$ cat src/rtl/anomaly_pkg.sv
// Shared definitions for the anomaly-detection datapath (isolation-tree core,
// sensor input buffer, result buffer).
// A result record is {anomaly, score}: the score sits in the low bits and the
// anomaly flag is the single bit directly above it.
package anomaly_pkg;

   localparam int DEF_SCORE_W = 8;

   // Width of a packed result record for a given score width.
   function automatic int rec_width(input int score_w);
      return score_w + 1;
   endfunction

   // Bit position of the anomaly flag inside a packed result record.
   function automatic int anomaly_bit(input int score_w);
      return score_w;
   endfunction

endpackage

$ cat src/rtl/anomaly_result_buffer_if.sv
// Result-in / result-out handshake bundle for anomaly_result_buffer.
//   result_valid/result_score/result_anomaly : one-cycle result strobe from the tree
//   out_valid/out_ready/out_score/out_anomaly: valid/ready stream to the consumer
// master = producer + consumer side (drives results and out_ready),
// slave  = the buffer itself.
interface anomaly_result_buffer_if
   import anomaly_pkg::*;
#(
   parameter int SCORE_W = DEF_SCORE_W
);
   logic               result_valid;
   logic [SCORE_W-1:0] result_score;
   logic               result_anomaly;
   logic               out_ready;
   logic               out_valid;
   logic [SCORE_W-1:0] out_score;
   logic               out_anomaly;

   modport master (
      output result_valid, result_score, result_anomaly, out_ready,
      input  out_valid, out_score, out_anomaly
   );

   modport slave (
      input  result_valid, result_score, result_anomaly, out_ready,
      output out_valid, out_score, out_anomaly
   );
endinterface

$ cat src/rtl/sync_fifo_ctrl.sv
// Pointer/occupancy control for a circular FIFO of DEPTH (power of two) entries.
// Ports: clk, reset (async, active low), push_req/pop_req (raw requests),
// push_en/pop_en (qualified), wr_ptr/rd_ptr, count (0..DEPTH), full, empty.
// A push is accepted when full only if a pop happens in the same cycle.
module sync_fifo_ctrl #(
   parameter int DEPTH = 4
) (
   input  logic                     clk,
   input  logic                     reset,
   input  logic                     push_req,
   input  logic                     pop_req,
   output logic                     push_en,
   output logic                     pop_en,
   output logic [$clog2(DEPTH)-1:0] wr_ptr,
   output logic [$clog2(DEPTH)-1:0] rd_ptr,
   output logic [$clog2(DEPTH):0]   count,
   output logic                     full,
   output logic                     empty
);
   localparam int PTR_W = $clog2(DEPTH);
   localparam int CW    = PTR_W + 1;

   logic [PTR_W-1:0] wr_ptr_q, wr_ptr_d;
   logic [PTR_W-1:0] rd_ptr_q, rd_ptr_d;
   logic [CW-1:0]    count_q, count_d;

   always_comb begin
      empty    = (count_q == '0);
      full     = (count_q == CW'(DEPTH));
      pop_en   = pop_req && !empty;
      push_en  = push_req && (!full || pop_en);
      wr_ptr_d = push_en ? wr_ptr_q + PTR_W'(1) : wr_ptr_q;
      rd_ptr_d = pop_en  ? rd_ptr_q + PTR_W'(1) : rd_ptr_q;
      count_d  = count_q;
      case ({push_en, pop_en})
         2'b10:   count_d = count_q + CW'(1);
         2'b01:   count_d = count_q - CW'(1);
         default: count_d = count_q;
      endcase
   end

   always_ff @(posedge clk or negedge reset) begin
      if (!reset) begin
         wr_ptr_q <= '0;
         rd_ptr_q <= '0;
         count_q  <= '0;
      end else begin
         wr_ptr_q <= wr_ptr_d;
         rd_ptr_q <= rd_ptr_d;
         count_q  <= count_d;
      end
   end

   assign wr_ptr = wr_ptr_q;
   assign rd_ptr = rd_ptr_q;
   assign count  = count_q;
endmodule

$ cat src/rtl/anomaly_result_buffer.sv
// Buffers isolation-tree results ({anomaly, score}) in a small circular FIFO
// and presents them to a downstream consumer over valid/ready.
// Ports: clk, reset (async, active low), bus (slave: result strobe in,
// out stream), clear_status (sync clear of overflow/drop_count), fifo_count,
// fifo_full, fifo_empty, overflow (sticky), drop_count (saturating).
// Results arriving while full with no simultaneous pop are dropped and counted.
module anomaly_result_buffer
   import anomaly_pkg::*;
#(
   parameter int DEPTH   = 4,
   parameter int SCORE_W = DEF_SCORE_W,
   parameter int CNT_W   = 8
) (
   input  logic                   clk,
   input  logic                   reset,
   anomaly_result_buffer_if.slave bus,
   input  logic                   clear_status,
   output logic [$clog2(DEPTH):0] fifo_count,
   output logic                   fifo_full,
   output logic                   fifo_empty,
   output logic                   overflow,
   output logic [CNT_W-1:0]       drop_count
);
   localparam int PTR_W = $clog2(DEPTH);
   localparam int REC_W = rec_width(SCORE_W);
   localparam int A_BIT = anomaly_bit(SCORE_W);

   logic             push_en, pop_en, drop;
   logic [PTR_W-1:0] wr_ptr, rd_ptr;
   logic [REC_W-1:0] wr_rec_d, head_rec;
   logic [REC_W-1:0] mem_q [DEPTH];
   logic             overflow_q, overflow_d;
   logic [CNT_W-1:0] drop_count_q, drop_count_d;

   sync_fifo_ctrl #(.DEPTH(DEPTH)) u_ctrl (
      .clk      (clk),
      .reset    (reset),
      .push_req (bus.result_valid),
      .pop_req  (bus.out_ready),
      .push_en  (push_en),
      .pop_en   (pop_en),
      .wr_ptr   (wr_ptr),
      .rd_ptr   (rd_ptr),
      .count    (fifo_count),
      .full     (fifo_full),
      .empty    (fifo_empty)
   );

   always_comb begin
      wr_rec_d = {bus.result_anomaly, bus.result_score};
      drop     = bus.result_valid && !push_en;
      overflow_d   = overflow_q;
      drop_count_d = drop_count_q;
      // clear has priority over a drop in the same cycle
      if (clear_status) begin
         overflow_d   = 1'b0;
         drop_count_d = '0;
      end else if (drop) begin
         overflow_d = 1'b1;
         if (drop_count_q != '1) drop_count_d = drop_count_q + CNT_W'(1);
      end
   end

   // Storage needs no reset: output is masked to zero while empty.
   always_ff @(posedge clk) begin
      if (push_en) mem_q[wr_ptr] <= wr_rec_d;
   end

   always_ff @(posedge clk or negedge reset) begin
      if (!reset) begin
         overflow_q   <= 1'b0;
         drop_count_q <= '0;
      end else begin
         overflow_q   <= overflow_d;
         drop_count_q <= drop_count_d;
      end
   end

   always_comb begin
      head_rec        = fifo_empty ? '0 : mem_q[rd_ptr];
      bus.out_valid   = !fifo_empty;
      bus.out_score   = head_rec[SCORE_W-1:0];
      bus.out_anomaly = head_rec[A_BIT];
   end

   assign overflow   = overflow_q;
   assign drop_count = drop_count_q;
endmodule

$ cat src/flat_wrapper.sv
// flat-port wrapper written by rule: the top's interface ports become plain ports
module anomaly_result_buffer_flat import anomaly_pkg::*;
#(
   parameter int DEPTH   = 4,
   parameter int SCORE_W = DEF_SCORE_W,
   parameter int CNT_W   = 8
)
  (clk, reset, clear_status, fifo_count, fifo_full, fifo_empty, overflow, drop_count, bus_result_valid, bus_result_score, bus_result_anomaly, bus_out_ready, bus_out_valid, bus_out_score, bus_out_anomaly);
  anomaly_result_buffer_if #(.SCORE_W(SCORE_W)) bus_i ();
  input  logic clk;
  input  logic reset;
  input  logic clear_status;
  output logic [$clog2(DEPTH):0] fifo_count;
  output logic fifo_full;
  output logic fifo_empty;
  output logic overflow;
  output logic [CNT_W-1:0] drop_count;
  input wire logic [$bits(bus_i.result_valid)-1:0] bus_result_valid;
  input wire logic [$bits(bus_i.result_score)-1:0] bus_result_score;
  input wire logic [$bits(bus_i.result_anomaly)-1:0] bus_result_anomaly;
  input wire logic [$bits(bus_i.out_ready)-1:0] bus_out_ready;
  output wire logic [$bits(bus_i.out_valid)-1:0] bus_out_valid;
  output wire logic [$bits(bus_i.out_score)-1:0] bus_out_score;
  output wire logic [$bits(bus_i.out_anomaly)-1:0] bus_out_anomaly;
  assign bus_i.result_valid = bus_result_valid;
  assign bus_i.result_score = bus_result_score;
  assign bus_i.result_anomaly = bus_result_anomaly;
  assign bus_i.out_ready = bus_out_ready;
  assign bus_out_valid = bus_i.out_valid;
  assign bus_out_score = bus_i.out_score;
  assign bus_out_anomaly = bus_i.out_anomaly;
  anomaly_result_buffer #(.DEPTH(DEPTH), .SCORE_W(SCORE_W), .CNT_W(CNT_W)) u_core (.clk(clk), .reset(reset), .bus(bus_i), .clear_status(clear_status), .fifo_count(fifo_count), .fifo_full(fifo_full), .fifo_empty(fifo_empty), .overflow(overflow), .drop_count(drop_count));
endmodule
$ cat config.mk
export PLATFORM = ihp-sg13g2
export DESIGN_NAME = anomaly_result_buffer_flat
export DESIGN_NICKNAME = d
export VERILOG_FILES = /design/src/rtl/anomaly_pkg.sv /design/src/rtl/anomaly_result_buffer_if.sv /design/src/rtl/sync_fifo_ctrl.sv /design/src/rtl/anomaly_result_buffer.sv /design/src/flat_wrapper.sv
export SDC_FILE = /design/constraint.sdc
export NUM_CORES = 1
export LEC_CHECK = 0
export ABC_CLOCK_PERIOD_IN_PS = 2200
export BUFFER_PORTS_ARGS = -buffer_cell sg13g2_buf_2
export CAP_MARGIN = 5
export CORE_MARGIN = 22
export CORE_UTILIZATION = 55
export CTS_CLUSTER_SIZE = 6
export DETAILED_ROUTE_END_ITERATION = 6
export HOLD_SLACK_MARGIN = 0.03
export PLACE_DENSITY_LB_ADDON = 0.15
export SLEW_MARGIN = 30
export SYNTH_ARGS = -nofsm -noshare
export SYNTH_HDL_FRONTEND = slang
export SYNTH_SLANG_ARGS = --single-unit
export TNS_END_PERCENT = 5
$ cat constraint.sdc
create_clock -name clk -period 2.2 [get_ports clk]
set_input_delay 0.22 -clock clk [delete_from_list [all_inputs] [get_ports clk]]
set_output_delay 0.22 -clock clk [all_outputs]
set_load 0.1 [all_outputs]
==> results of run 1 <==
## cell usage in the layout, fill, tap and decap left out, drive strengths merged
master / n
a21oi: 11
nor2: 8
nand3: 5
nor2b: 8
nand4: 2
nor3: 9
or2: 1
xnor2: 4
o21ai: 4
dfrbpq: 52
buf: 60
tiehi: 36
and2: 12
a221oi: 1
inv: 9
nand2b: 4
mux4: 9
and3: 2
nor4: 1
and4: 4
mux2: 39
nand2: 5
## layout make-up
class / instances / area share (%)
Multi-Input combinational cell: 129 / 35.30
Timing Repair Buffer: 51 / 8.259
Inverter: 5 / 0.5141
Clock buffer: 9 / 2.467
Tie cell: 36 / 4.935
Clock inverter: 4 / 0.4112
Sequential cell: 52 / 48.12
## per-stage QoR
step	total power [mW]	hold WS [ns]	setup slack (ns)
4_1_cts	4.091	0.1320	0.4761
5_1_grt	4.220	0.1231	0.3945
3_3_place_gp	3.711	0.2972	0.7518
2_1_floorplan	3.441	0.2985	0.03540
6_report	4.042	0.1449	0.4890
3_5_place_dp	3.734	0.3009	0.7389
## critical path, cell delays in order (launching register included)
cell and delay [ns]:
dfrbpq_1 0.31, buf_1 0.36, mux4_1 0.32, and2_1 0.08
buf_2 0.19
## power by group through the flow
stage               logic [mW]  clock network, mW  registers [mW]
finish                    1.71              0.352            1.98
global route              1.81              0.395            2.01
CTS                       1.74              0.369            1.99
detailed placement        1.73                  0            2.01
global placement          1.71                  0            2.00
floorplan                 1.43                  0            2.01
## logic make-up after synthesis
logic type | synth area share, %
compound gates | 3.257
xor+xnor | 1.256
buf+inv | 4.396
flops | 55.10
mux | 22.72
other cells | 0.1570
simple gates | 13.11
## sequential cells by signal (all words and copies together), names as in the netlist
name                  flops
u_core.mem_q             36
u_core.drop_count         8
u_core.u_ctrl.rd_ptr      2
u_core.u_ctrl.count       3
u_core.u_ctrl.wr_ptr      2
u_core.overflow           1
## final timing paths
path / slack [ns] / endpoint / depth (start not counted)
setup / recovery: 0.49 / bus_out_score[3] / 4
hold / removal: 0.14 / u_core.drop_count[3] / 2
setup reg to reg: 0.78 / u_core.mem_q[1][1] / 6
hold reg to reg: 0.31 / u_core.drop_count[2] / 2
max in group asynchronous: 1.52 / u_core.u_ctrl.rd_ptr[1] / 3
min in group asynchronous: 0.19 / u_core.drop_count[4] / 1
## routing by layer
layer	share of wire (%)	wire length (um)	global-route usage, %
Metal5	0	0	0
Metal4	0.15	11	0
Metal3	44	3175	9.399
Metal2	56	3987	14.84
==> flow_summary.json, run 1 <==
{
  "power.share.clock_pct": 8.7,
  "rsz0062_at_grt": "no",
  "p_int_mw": 2.620,
  "peakVddDrop_v": 0.007135,
  "finalCriticalPeriod_ns": 1.711,
  "cts.clk_slew.worst_paths_ns": 0.05,
  "htree_levels": 3,
  "synth.avg_cell_area_um2": 23.23,
  "synth_ff_type": "dfrbpq_1",
  "fillers": 408,
  "cts_resized": 0,
  "dp.cells": 273,
  "power_density_nw_per_um2": 763.5,
  "core_um2": 8274,
  "hold_viol": 0,
  "max_cap_viol_count": 0,
  "power.switching_mw": 1.422,
  "yosys.area.top_type": "dfrbpq_1",
  "gp_congestion": 0.4819,
  "ant_nets": 0,
  "synth_cell_types": 27,
  "seq_area_frac_synth_pct": 55.10,
  "worst-path-max-fanout": 6,
  "drt_iter0_drc": 63,
  "die_w_um": 135.7,
  "io_buffers": 37,
  "yosysMostFrequentCell": "dfrbpq_1",
  "hold_buffers": 0,
  "synth_common_cells": "dfrbpq_1 (52), mux2_1 (39), and2_1 (12)",
  "worst_ep_arrival_time_ns": 1.49,
  "clk_latency_ns": 0.23,
  "numCtsBuffers": 9,
  "fin_tns_setup_ns": 0,
  "grt_max_degree": 9,
  "clkSinkCount": 52,
  "num_vias": 1621,
  "drc_errors": 0,
  "tightest_slew_ns": 0.3648,
  "worstSetupPathType": "flop to output pin",
  "cts_tree": "done",
  "seq_area_um2": 2547,
  "ctsLongestPathBuffers": 2,
  "p_sw_share_pct": 35.18,
  "first_global_vias": 1836,
  "synth_cells": 199,
  "drv_fanout": 0,
  "synth_area_um2": 4623,
  "diodes": 0,
  "multiInputGateArea_um2": 1869,
  "min_period_over_period_pct": 77.77,
  "comb_power_share_pct": 42.3,
  "dr.pass1.iters": 4,
  "viasPerCell": 5.668,
  "setup_viol": 0,
  "ios": 38,
  "yosys_warnings": 1,
  "final_nets": 298,
  "cts_setup_buffers": 0,
  "startpoint_type": "flop",
  "dp_hpwl_um": 5444,
  "outcome": "completed",
  "antenna_found_initial": 0,
  "die_y_um": 135.7,
  "totalWireLength_um": 7174,
  "yosys-top-cells-area": "dfrbpq_1 (55%), mux2_1 (15%), mux4_1 (7.4%)",
  "worstSetupEndpointType": "output pin",
  "start_util_pct": 55.88,
  "grt-ovfl-total": 0,
  "finalMaxSlewViolations": 0,
  "cts-root-buf": "buf_4",
  "instances_no_fill": 286,
  "min_from": "clear_status",
  "crit_start": "u_core.u_ctrl.rd_ptr[0]",
  "row_count": 24,
  "placed_area_um2": 5142,
  "hp-class": "input port to flop",
  "p_leak_nw": 214.8,
  "finalInstanceArea_um2": 5294,
  "p_seq_share_pct": 49.0,
  "fmax_ghz": 0.5845,
  "max_slew_margin_pct": 85.45,
  "synthToLayoutAreaGrowth_pct": 14.52,
  "die_area_um2": 18410,
  "routedWlPerCell_um": 25.08,
  "taps": 0,
  "reg2reg_from": "u_core.u_ctrl.count[2]",
  "required_ns": 1.98,
  "grt_pass1_wl_um": 11610,
  "final_util_pct": 63.99,
  "track_usage_pct": 5.887,
  "yosysTopAreaCellShare_pct": 55.10,
  "drive_above_1_share_pct": 18.88,
  "synth_seq_cells": 52,
  "skew_ns": 0.003184
}
No activity file was read; power rests on OpenSTA's default activity.
==> inputs of run 2 (changes only) <==
--- a/config.mk
+++ b/config.mk
@@ -5,11 +5,11 @@
 export SDC_FILE = /design/constraint.sdc
 export NUM_CORES = 1
 export LEC_CHECK = 0
-export ABC_CLOCK_PERIOD_IN_PS = 2200
+export ABC_CLOCK_PERIOD_IN_PS = 1400
 export BUFFER_PORTS_ARGS = -buffer_cell sg13g2_buf_2
 export CAP_MARGIN = 5
 export CORE_MARGIN = 22
-export CORE_UTILIZATION = 55
+export CORE_UTILIZATION = 51
 export CTS_CLUSTER_SIZE = 6
 export DETAILED_ROUTE_END_ITERATION = 6
 export HOLD_SLACK_MARGIN = 0.03
==> constraint.sdc (replaced) <==
create_clock -name clk -period 1.4 [get_ports clk]
set_input_delay 0.14 -clock clk [delete_from_list [all_inputs] [get_ports clk]]
set_output_delay 0.14 -clock clk [all_outputs]
set_load 0.1 [all_outputs]
==> run 2 against run 1 <==
Against the previous run: sequential power up 57%; critical path type unchanged; critical endpoint is now bus_out_score[7]; global-route usage decreased by 0.50 points; power grew 63%; largest cell class unchanged; sequential share of layout area down 1.0 points.
==> flow_summary.json, run 2 (synthesized netlist as in run 1, its figures left out) <==
{
  "ant_nets": 0,
  "num_vias": 1628,
  "taps": 0,
  "min_period_over_period_pct": 93.57,
  "io_buffers": 37,
  "finalMaxSlewViolations": 0,
  "hp-class": "input port to flop",
  "cts_resized": 7,
  "dp_hpwl_um": 5662,
  "max_cap_viol_count": 0,
  "cts-root-buf": "buf_4",
  "worstSetupPathType": "flop to output pin",
  "grt_max_degree": 9,
  "comb_power_share_pct": 43.7,
  "totalWireLength_um": 7194,
  "finalInstanceArea_um2": 5418,
  "clkSinkCount": 52,
  "worst-path-max-fanout": 5,
  "finalPower_mw": 6.574,
  "die_w_um": 139.2,
  "ios": 38,
  "routedWlPerCell_um": 24.81,
  "cts_setup_buffers": 0,
  "die_y_um": 139.2,
  "layout_commonest_cell": "dfrbpq_1",
  "tightest_slew_ns": 0.3250,
  "max_slew_margin_pct": 87.04,
  "peakVddDrop_v": 0.006214,
  "outcome": "completed",
  "worstSetupEndpointType": "output pin",
  "core_um2": 8981,
  "start_util_pct": 51.47,
  "ctsLongestPathBuffers": 2,
  "viasPerCell": 5.614,
  "hold_buffers": 0,
  "numCtsBuffers": 9,
  "drt_iter0_drc": 88,
  "drv_fanout": 0,
  "final_util_pct": 60.32,
  "synthToLayoutAreaGrowth_pct": 17.19,
  "htree_levels": 3,
  "track_usage_pct": 5.387,
  "drive_above_1_share_pct": 25.52,
  "rsz0062_at_grt": "no",
  "first_global_vias": 1845,
  "fillers": 453,
  "clk_latency_ns": 0.23,
  "grt_pass1_wl_um": 11540,
  "final_nets": 299,
  "gp_congestion": 0.4954,
  "fmax_ghz": 0.7633,
  "setup_viol": 0,
  "diodes": 0,
  "p_int_mw": 4.316,
  "largest_register_ffs": 36,
  "startpoint_type": "flop",
  "skew_ns": 0.004727,
  "dr.pass1.iters": 4,
  "p_seq_share_pct": 47.2,
  "worst_ep_arrival_time_ns": 1.17,
  "final_cell_mix": "dfrbpq_1 (50), mux2_1 (39), buf_2 (36), tiehi (36), buf_4 (17)",
  "power.switching_mw": 2.259,
  "cts_tree": "done",
  "finalCriticalPeriod_ns": 1.310,
  "hold_viol": 0,
  "required_ns": 1.26,
  "power.share.clock_pct": 9.1,
  "drc_errors": 0,
  "antenna_found_initial": 0,
  "p_leak_nw": 256.3,
  "die_area_um2": 19380,
  "power_density_nw_per_um2": 1213,
  "placed_area_um2": 5202,
  "row_count": 25,
  "largest-register": "u_core.mem_q",
  "p_sw_share_pct": 34.35,
  "cts.clk_slew.worst_paths_ns": 0.05,
  "grt-ovfl-total": 0
}
[run 2: cell count changes in the layout (fill, tap and decap cells not counted), sizes merged]
cell	change
buf	+4
[run 2: final timing paths]
| kind | startpoint | to | slack (ns) | depth (start not counted) |
|---|---|---|---|---|
| worst min register to register | u_core.overflow | u_core.overflow | 0.31 | 2 |
| min in group asynchronous | reset | u_core.drop_count[7] | 0.10 | 1 |
| max in group asynchronous | reset | u_core.u_ctrl.count[2] | 1.04 | 2 |
| worst max-delay path | u_core.u_ctrl.rd_ptr[0] | bus_out_score[7] | 0.09 | 4 |
| worst max register to register | u_core.u_ctrl.count[0] | u_core.mem_q[1][5] | 0.19 | 5 |
| worst min-delay path | clear_status | u_core.drop_count[7] | 0.06 | 2 |
[run 2: final cells by class]
class,count,area [um^2],share of cell area (%)
Clock buffer,12,152.4,2.813
Timing Repair Buffer,52,517.1,9.545
Sequential cell,52,2551,47.09
Clock inverter,4,21.77,0.4019
Tie cell,36,261.3,4.823
Multi-Input combinational cell,129,1885,34.80
Inverter,5,29.03,0.5358
[run 2: worst max-delay path: stages, from the launching register on]
cell,delay (ns)
dfrbpq_1,0.26
buf_2,0.20
mux4_1,0.25
and2_2,0.09
buf_4,0.13
[run 2: layer usage]
metal	wire length, um	GRT usage, %	vias to the layer above
Metal2	3940	13.35	720
Metal4	18	0	0
Metal1	-	-	902
Metal3	3235	8.752	6
Metal5	0	0	-
[run 2: stage by stage]
step / setup TNS, ns / worst slack, ns / hold WS (ns) / std cells
2_1_floorplan: -1.408 / -0.1621 / 0.2370 / 234
3_3_place_gp: 0 / 0.2081 / 0.2942 / 274
3_5_place_dp: 0 / 0.2008 / 0.2989 / 274
4_1_cts: 0 / 0.01481 / 0.05114 / 290
5_1_grt: 0 / 0.01662 / 0.04018 / 290
6_report: 0 / 0.08996 / 0.06101 / 290
[run 2: power groups by stage]
stage,Combinational (mW),Clock [mW],Sequential [mW]
after floorplan,2.33,0,3.16
after global routing,3.03,0.672,3.16
final,2.88,0.596,3.10
after detailed placement,2.81,0,3.14
after CTS,2.91,0.621,3.11
after global placement,2.79,0,3.14
==> inputs of run 3 (changes only) <==
--- a/config.mk
+++ b/config.mk
@@ -5,15 +5,16 @@
 export SDC_FILE = /design/constraint.sdc
 export NUM_CORES = 1
 export LEC_CHECK = 0
+export ABC_AREA = 1
 export ABC_CLOCK_PERIOD_IN_PS = 1400
 export BUFFER_PORTS_ARGS = -buffer_cell sg13g2_buf_2
 export CAP_MARGIN = 5
 export CORE_MARGIN = 22
 export CORE_UTILIZATION = 51
-export CTS_CLUSTER_SIZE = 6
 export DETAILED_ROUTE_END_ITERATION = 6
 export HOLD_SLACK_MARGIN = 0.03
 export PLACE_DENSITY_LB_ADDON = 0.15
+export SETUP_SLACK_MARGIN = 0.02
 export SLEW_MARGIN = 30
 export SYNTH_ARGS = -nofsm -noshare
 export SYNTH_HDL_FRONTEND = slang
==> run 3 against run 2 <==
Against the previous run: first-iteration DRC count increased by 36%; clock power decreased by 1%; power rose by 7.6%; critical path depth grew 3; sequential share of layout area decreased by 3.0 points; non-clock buffer count is 10 higher; clock skew rose by 0.00073 ns; synthesized cell count up 50%; largest power group is now combinational logic; highest routed layer unchanged.
==> flow_summary.json, run 3 <==
{
  "outcome": "completed",
  "finalCriticalPeriod_ns": 1.289,
  "synth_cell_types": 23,
  "finalMaxSlewViolations": 0,
  "peakVddDrop_v": 0.01874,
  "grt_pass1_wl_um": 12670,
  "synth_common_cells": "dfrbpq_1 (52), nand2_1 (49), o21ai_1 (37)",
  "worst-path-max-fanout": 8,
  "setup_viol": 0,
  "clkSinkCount": 52,
  "worst_slack_ns": 0.1109,
  "cts_resized": 1,
  "io_buffers": 37,
  "hold_viol": 0,
  "dr.pass1.iters": 4,
  "drv_fanout": 0,
  "core_um2": 8981,
  "dp_hpwl_um": 6266,
  "grt_busiest_layer": "Metal2",
  "rsz0062_at_grt": "yes",
  "first_global_vias": 2195,
  "synth.avg_cell_area_um2": 15.53,
  "largest_register_ffs": 36,
  "max_cap_viol_count": 0,
  "max_slew_margin_pct": 80.58,
  "die_w_um": 139.4,
  "hp-class": "input port to flop",
  "gp_congestion": 0.5257,
  "final_cell_mix": "dfrbpq_1 (49), nand2_1 (48), o21ai_1 (37)",
  "die_area_um2": 19440,
  "synth_seq_cells": 52,
  "finalInstanceArea_um2": 5790,
  "min_from": "bus_result_score[7]",
  "track_usage_pct": 5.755,
  "fmax_ghz": 0.7757,
  "cts.clk_slew.worst_paths_ns": 0.05,
  "synth_cells": 299,
  "antenna_found_initial": 0,
  "hold_buffers": 0,
  "yosys_warnings": 1,
  "worstSetupEndpointType": "output pin",
  "yosysTopAreaCellShare_pct": 54.84,
  "p_leak_nw": 229.5,
  "final_nets": 411,
  "drt_iter0_drc": 120,
  "use_metal3_pct": 9.624,
  "startpoint_type": "flop",
  "placed_area_um2": 5594,
  "drive_above_1_share_pct": 18.91,
  "drc_errors": 0,
  "finalPower_mw": 7.074,
  "gr-usage-metal2_pct": 13.89,
  "worstHoldEndpoint": "u_core.mem_q[2][7]",
  "cts_tree": "done",
  "skew_ns": 0.005457,
  "num_vias": 2121,
  "dpl_worst_slack_ns": 0.1969,
  "required_ns": 1.26,
  "htree_levels": 3,
  "start_util_pct": 51.72,
  "grt-ovfl-total": 0,
  "layout_commonest_cell": "dfrbpq_1",
  "reg2reg_to": "u_core.mem_q[0][6]",
  "holdPathStages": 3,
  "yosys-top-cells-area": "dfrbpq_1 (55%), nand2_1 (7.7%), o21ai_1 (7.2%)",
  "cts_setup_buffers": 0,
  "largest-register": "u_core.mem_q",
  "rr_worst_depth": 5,
  "diodes": 0,
  "instances_no_fill": 402,
  "numCtsBuffers": 9,
  "cts-root-buf": "buf_4",
  "use_metal4_pct": 0,
  "seq_area_frac_synth_pct": 54.84,
  "power_density_nw_per_um2": 1222,
  "taps": 0,
  "ctsLongestPathBuffers": 2,
  "viasPerCell": 5.276,
  "synth_ff_type": "dfrbpq_1",
  "routedWlPerCell_um": 19.60,
  "yosys.area.top_type": "dfrbpq_1",
  "grt_max_degree": 9,
  "ios": 38,
  "reg2reg_from": "u_core.u_ctrl.count[0]",
  "tightest_slew_ns": 0.4868,
  "yosysMostFrequentCell": "dfrbpq_1",
  "r2r_slack_ns": 0.20,
  "die_y_um": 139.4,
  "worstSetupPathType": "flop to output pin",
  "worst_ep_arrival_time_ns": 1.15,
  "totalWireLength_um": 7879,
  "min_period_over_period_pct": 92.08,
  "dp.cells": 386,
  "synth_area_um2": 4645,
  "row_count": 25,
  "ant_nets": 0,
  "clk_latency_ns": 0.23,
  "synthToLayoutAreaGrowth_pct": 24.65
}
==> run 3: changes by cell type after synthesis, moves of 4 or more <==
cell      before  now
o21ai_1        4   37
nand3_1        5   19
nand2_2        0    4
nor2b_1        8    1
mux2_1        39    0
nand2_1        5   49
nand2b_1       3   20
and2_1        12    0
mux4_1         9    0
inv_1          5   32
a21oi_1       11   29
nor2_1         8   23
==> run 3: area by class of cell <==
type                            count  area, um^2
Clock buffer                       12       152.4
Clock inverter                      4       21.77
Fill cell                         483        3192
Inverter                           34       194.1
Multi-Input combinational cell    202        1833
Sequential cell                    52        2553
Tie cell                           36       261.3
Timing Repair Buffer               62       774.7
==> run 3: per-layer routing <==
layer	up-vias	part of all wire (%)	wire length, um
Metal1	1177	-	-
Metal2	917	53	4161
Metal3	27	45	3583
Metal4	0	1.7	135
Metal5	-	0	0
==> run 3: how the worst max path moves through the flow <==
stage / start / end / slack, ns / cells past startpoint
after floorplan: u_core.u_ctrl.count[1] / u_core.u_ctrl.count[2] / -0.009 / 7
after global placement: u_core.u_ctrl.count[0] / u_core.mem_q[0][5] / 0.25 / 5
after detailed placement: u_core.u_ctrl.count[0] / u_core.mem_q[0][6] / 0.20 / 5
after CTS: u_core.u_ctrl.rd_ptr[0] / bus_out_score[1] / 0.04 / 7
after global routing: u_core.u_ctrl.rd_ptr[0] / bus_out_score[1] / -0.006 / 7
final: u_core.u_ctrl.rd_ptr[0] / bus_out_score[1] / 0.11 / 7
==> run 3: worst max-delay path: stages (launching register included) <==
cell and delay, ns:
dfrbpq_1 0.22, inv_1 0.10, buf_4 0.12, buf_1 0.09
a21oi_1 0.07, o21ai_1 0.07, a21oi_2 0.11, buf_16 0.12
==> run 3: cell families after synthesis <==
logic type | synth area share [%]
AND/OR/NAND/NOR | 23.48
AO/OA/AOI/OAI | 12.89
flip-flops | 54.84
buffers and inverters | 6.758
XOR/XNOR | 1.875
other | 0.1563
==> run 3: report_power, final <==
group / internal, mW / total, mW / switching [mW]
combinational: 1.32 / 3.47 / 2.15
sequential: 2.83 / 3.02 / 0.189
clock: 0.270 / 0.589 / 0.319
total: 4.42 / 7.07 / 2.65
==> run 3: metrics by stage <==
step,setup TNS (ns),hold WS (ns),utilization [%]
2_1_floorplan,-0.06580,0.2370,-
3_3_place_gp,0,0.2754,62.28
3_5_place_dp,0,0.2800,62.28
4_1_cts,0,0.06129,64.28
5_1_grt,-0.005759,0.04929,64.46
6_report,0,0.07585,64.46
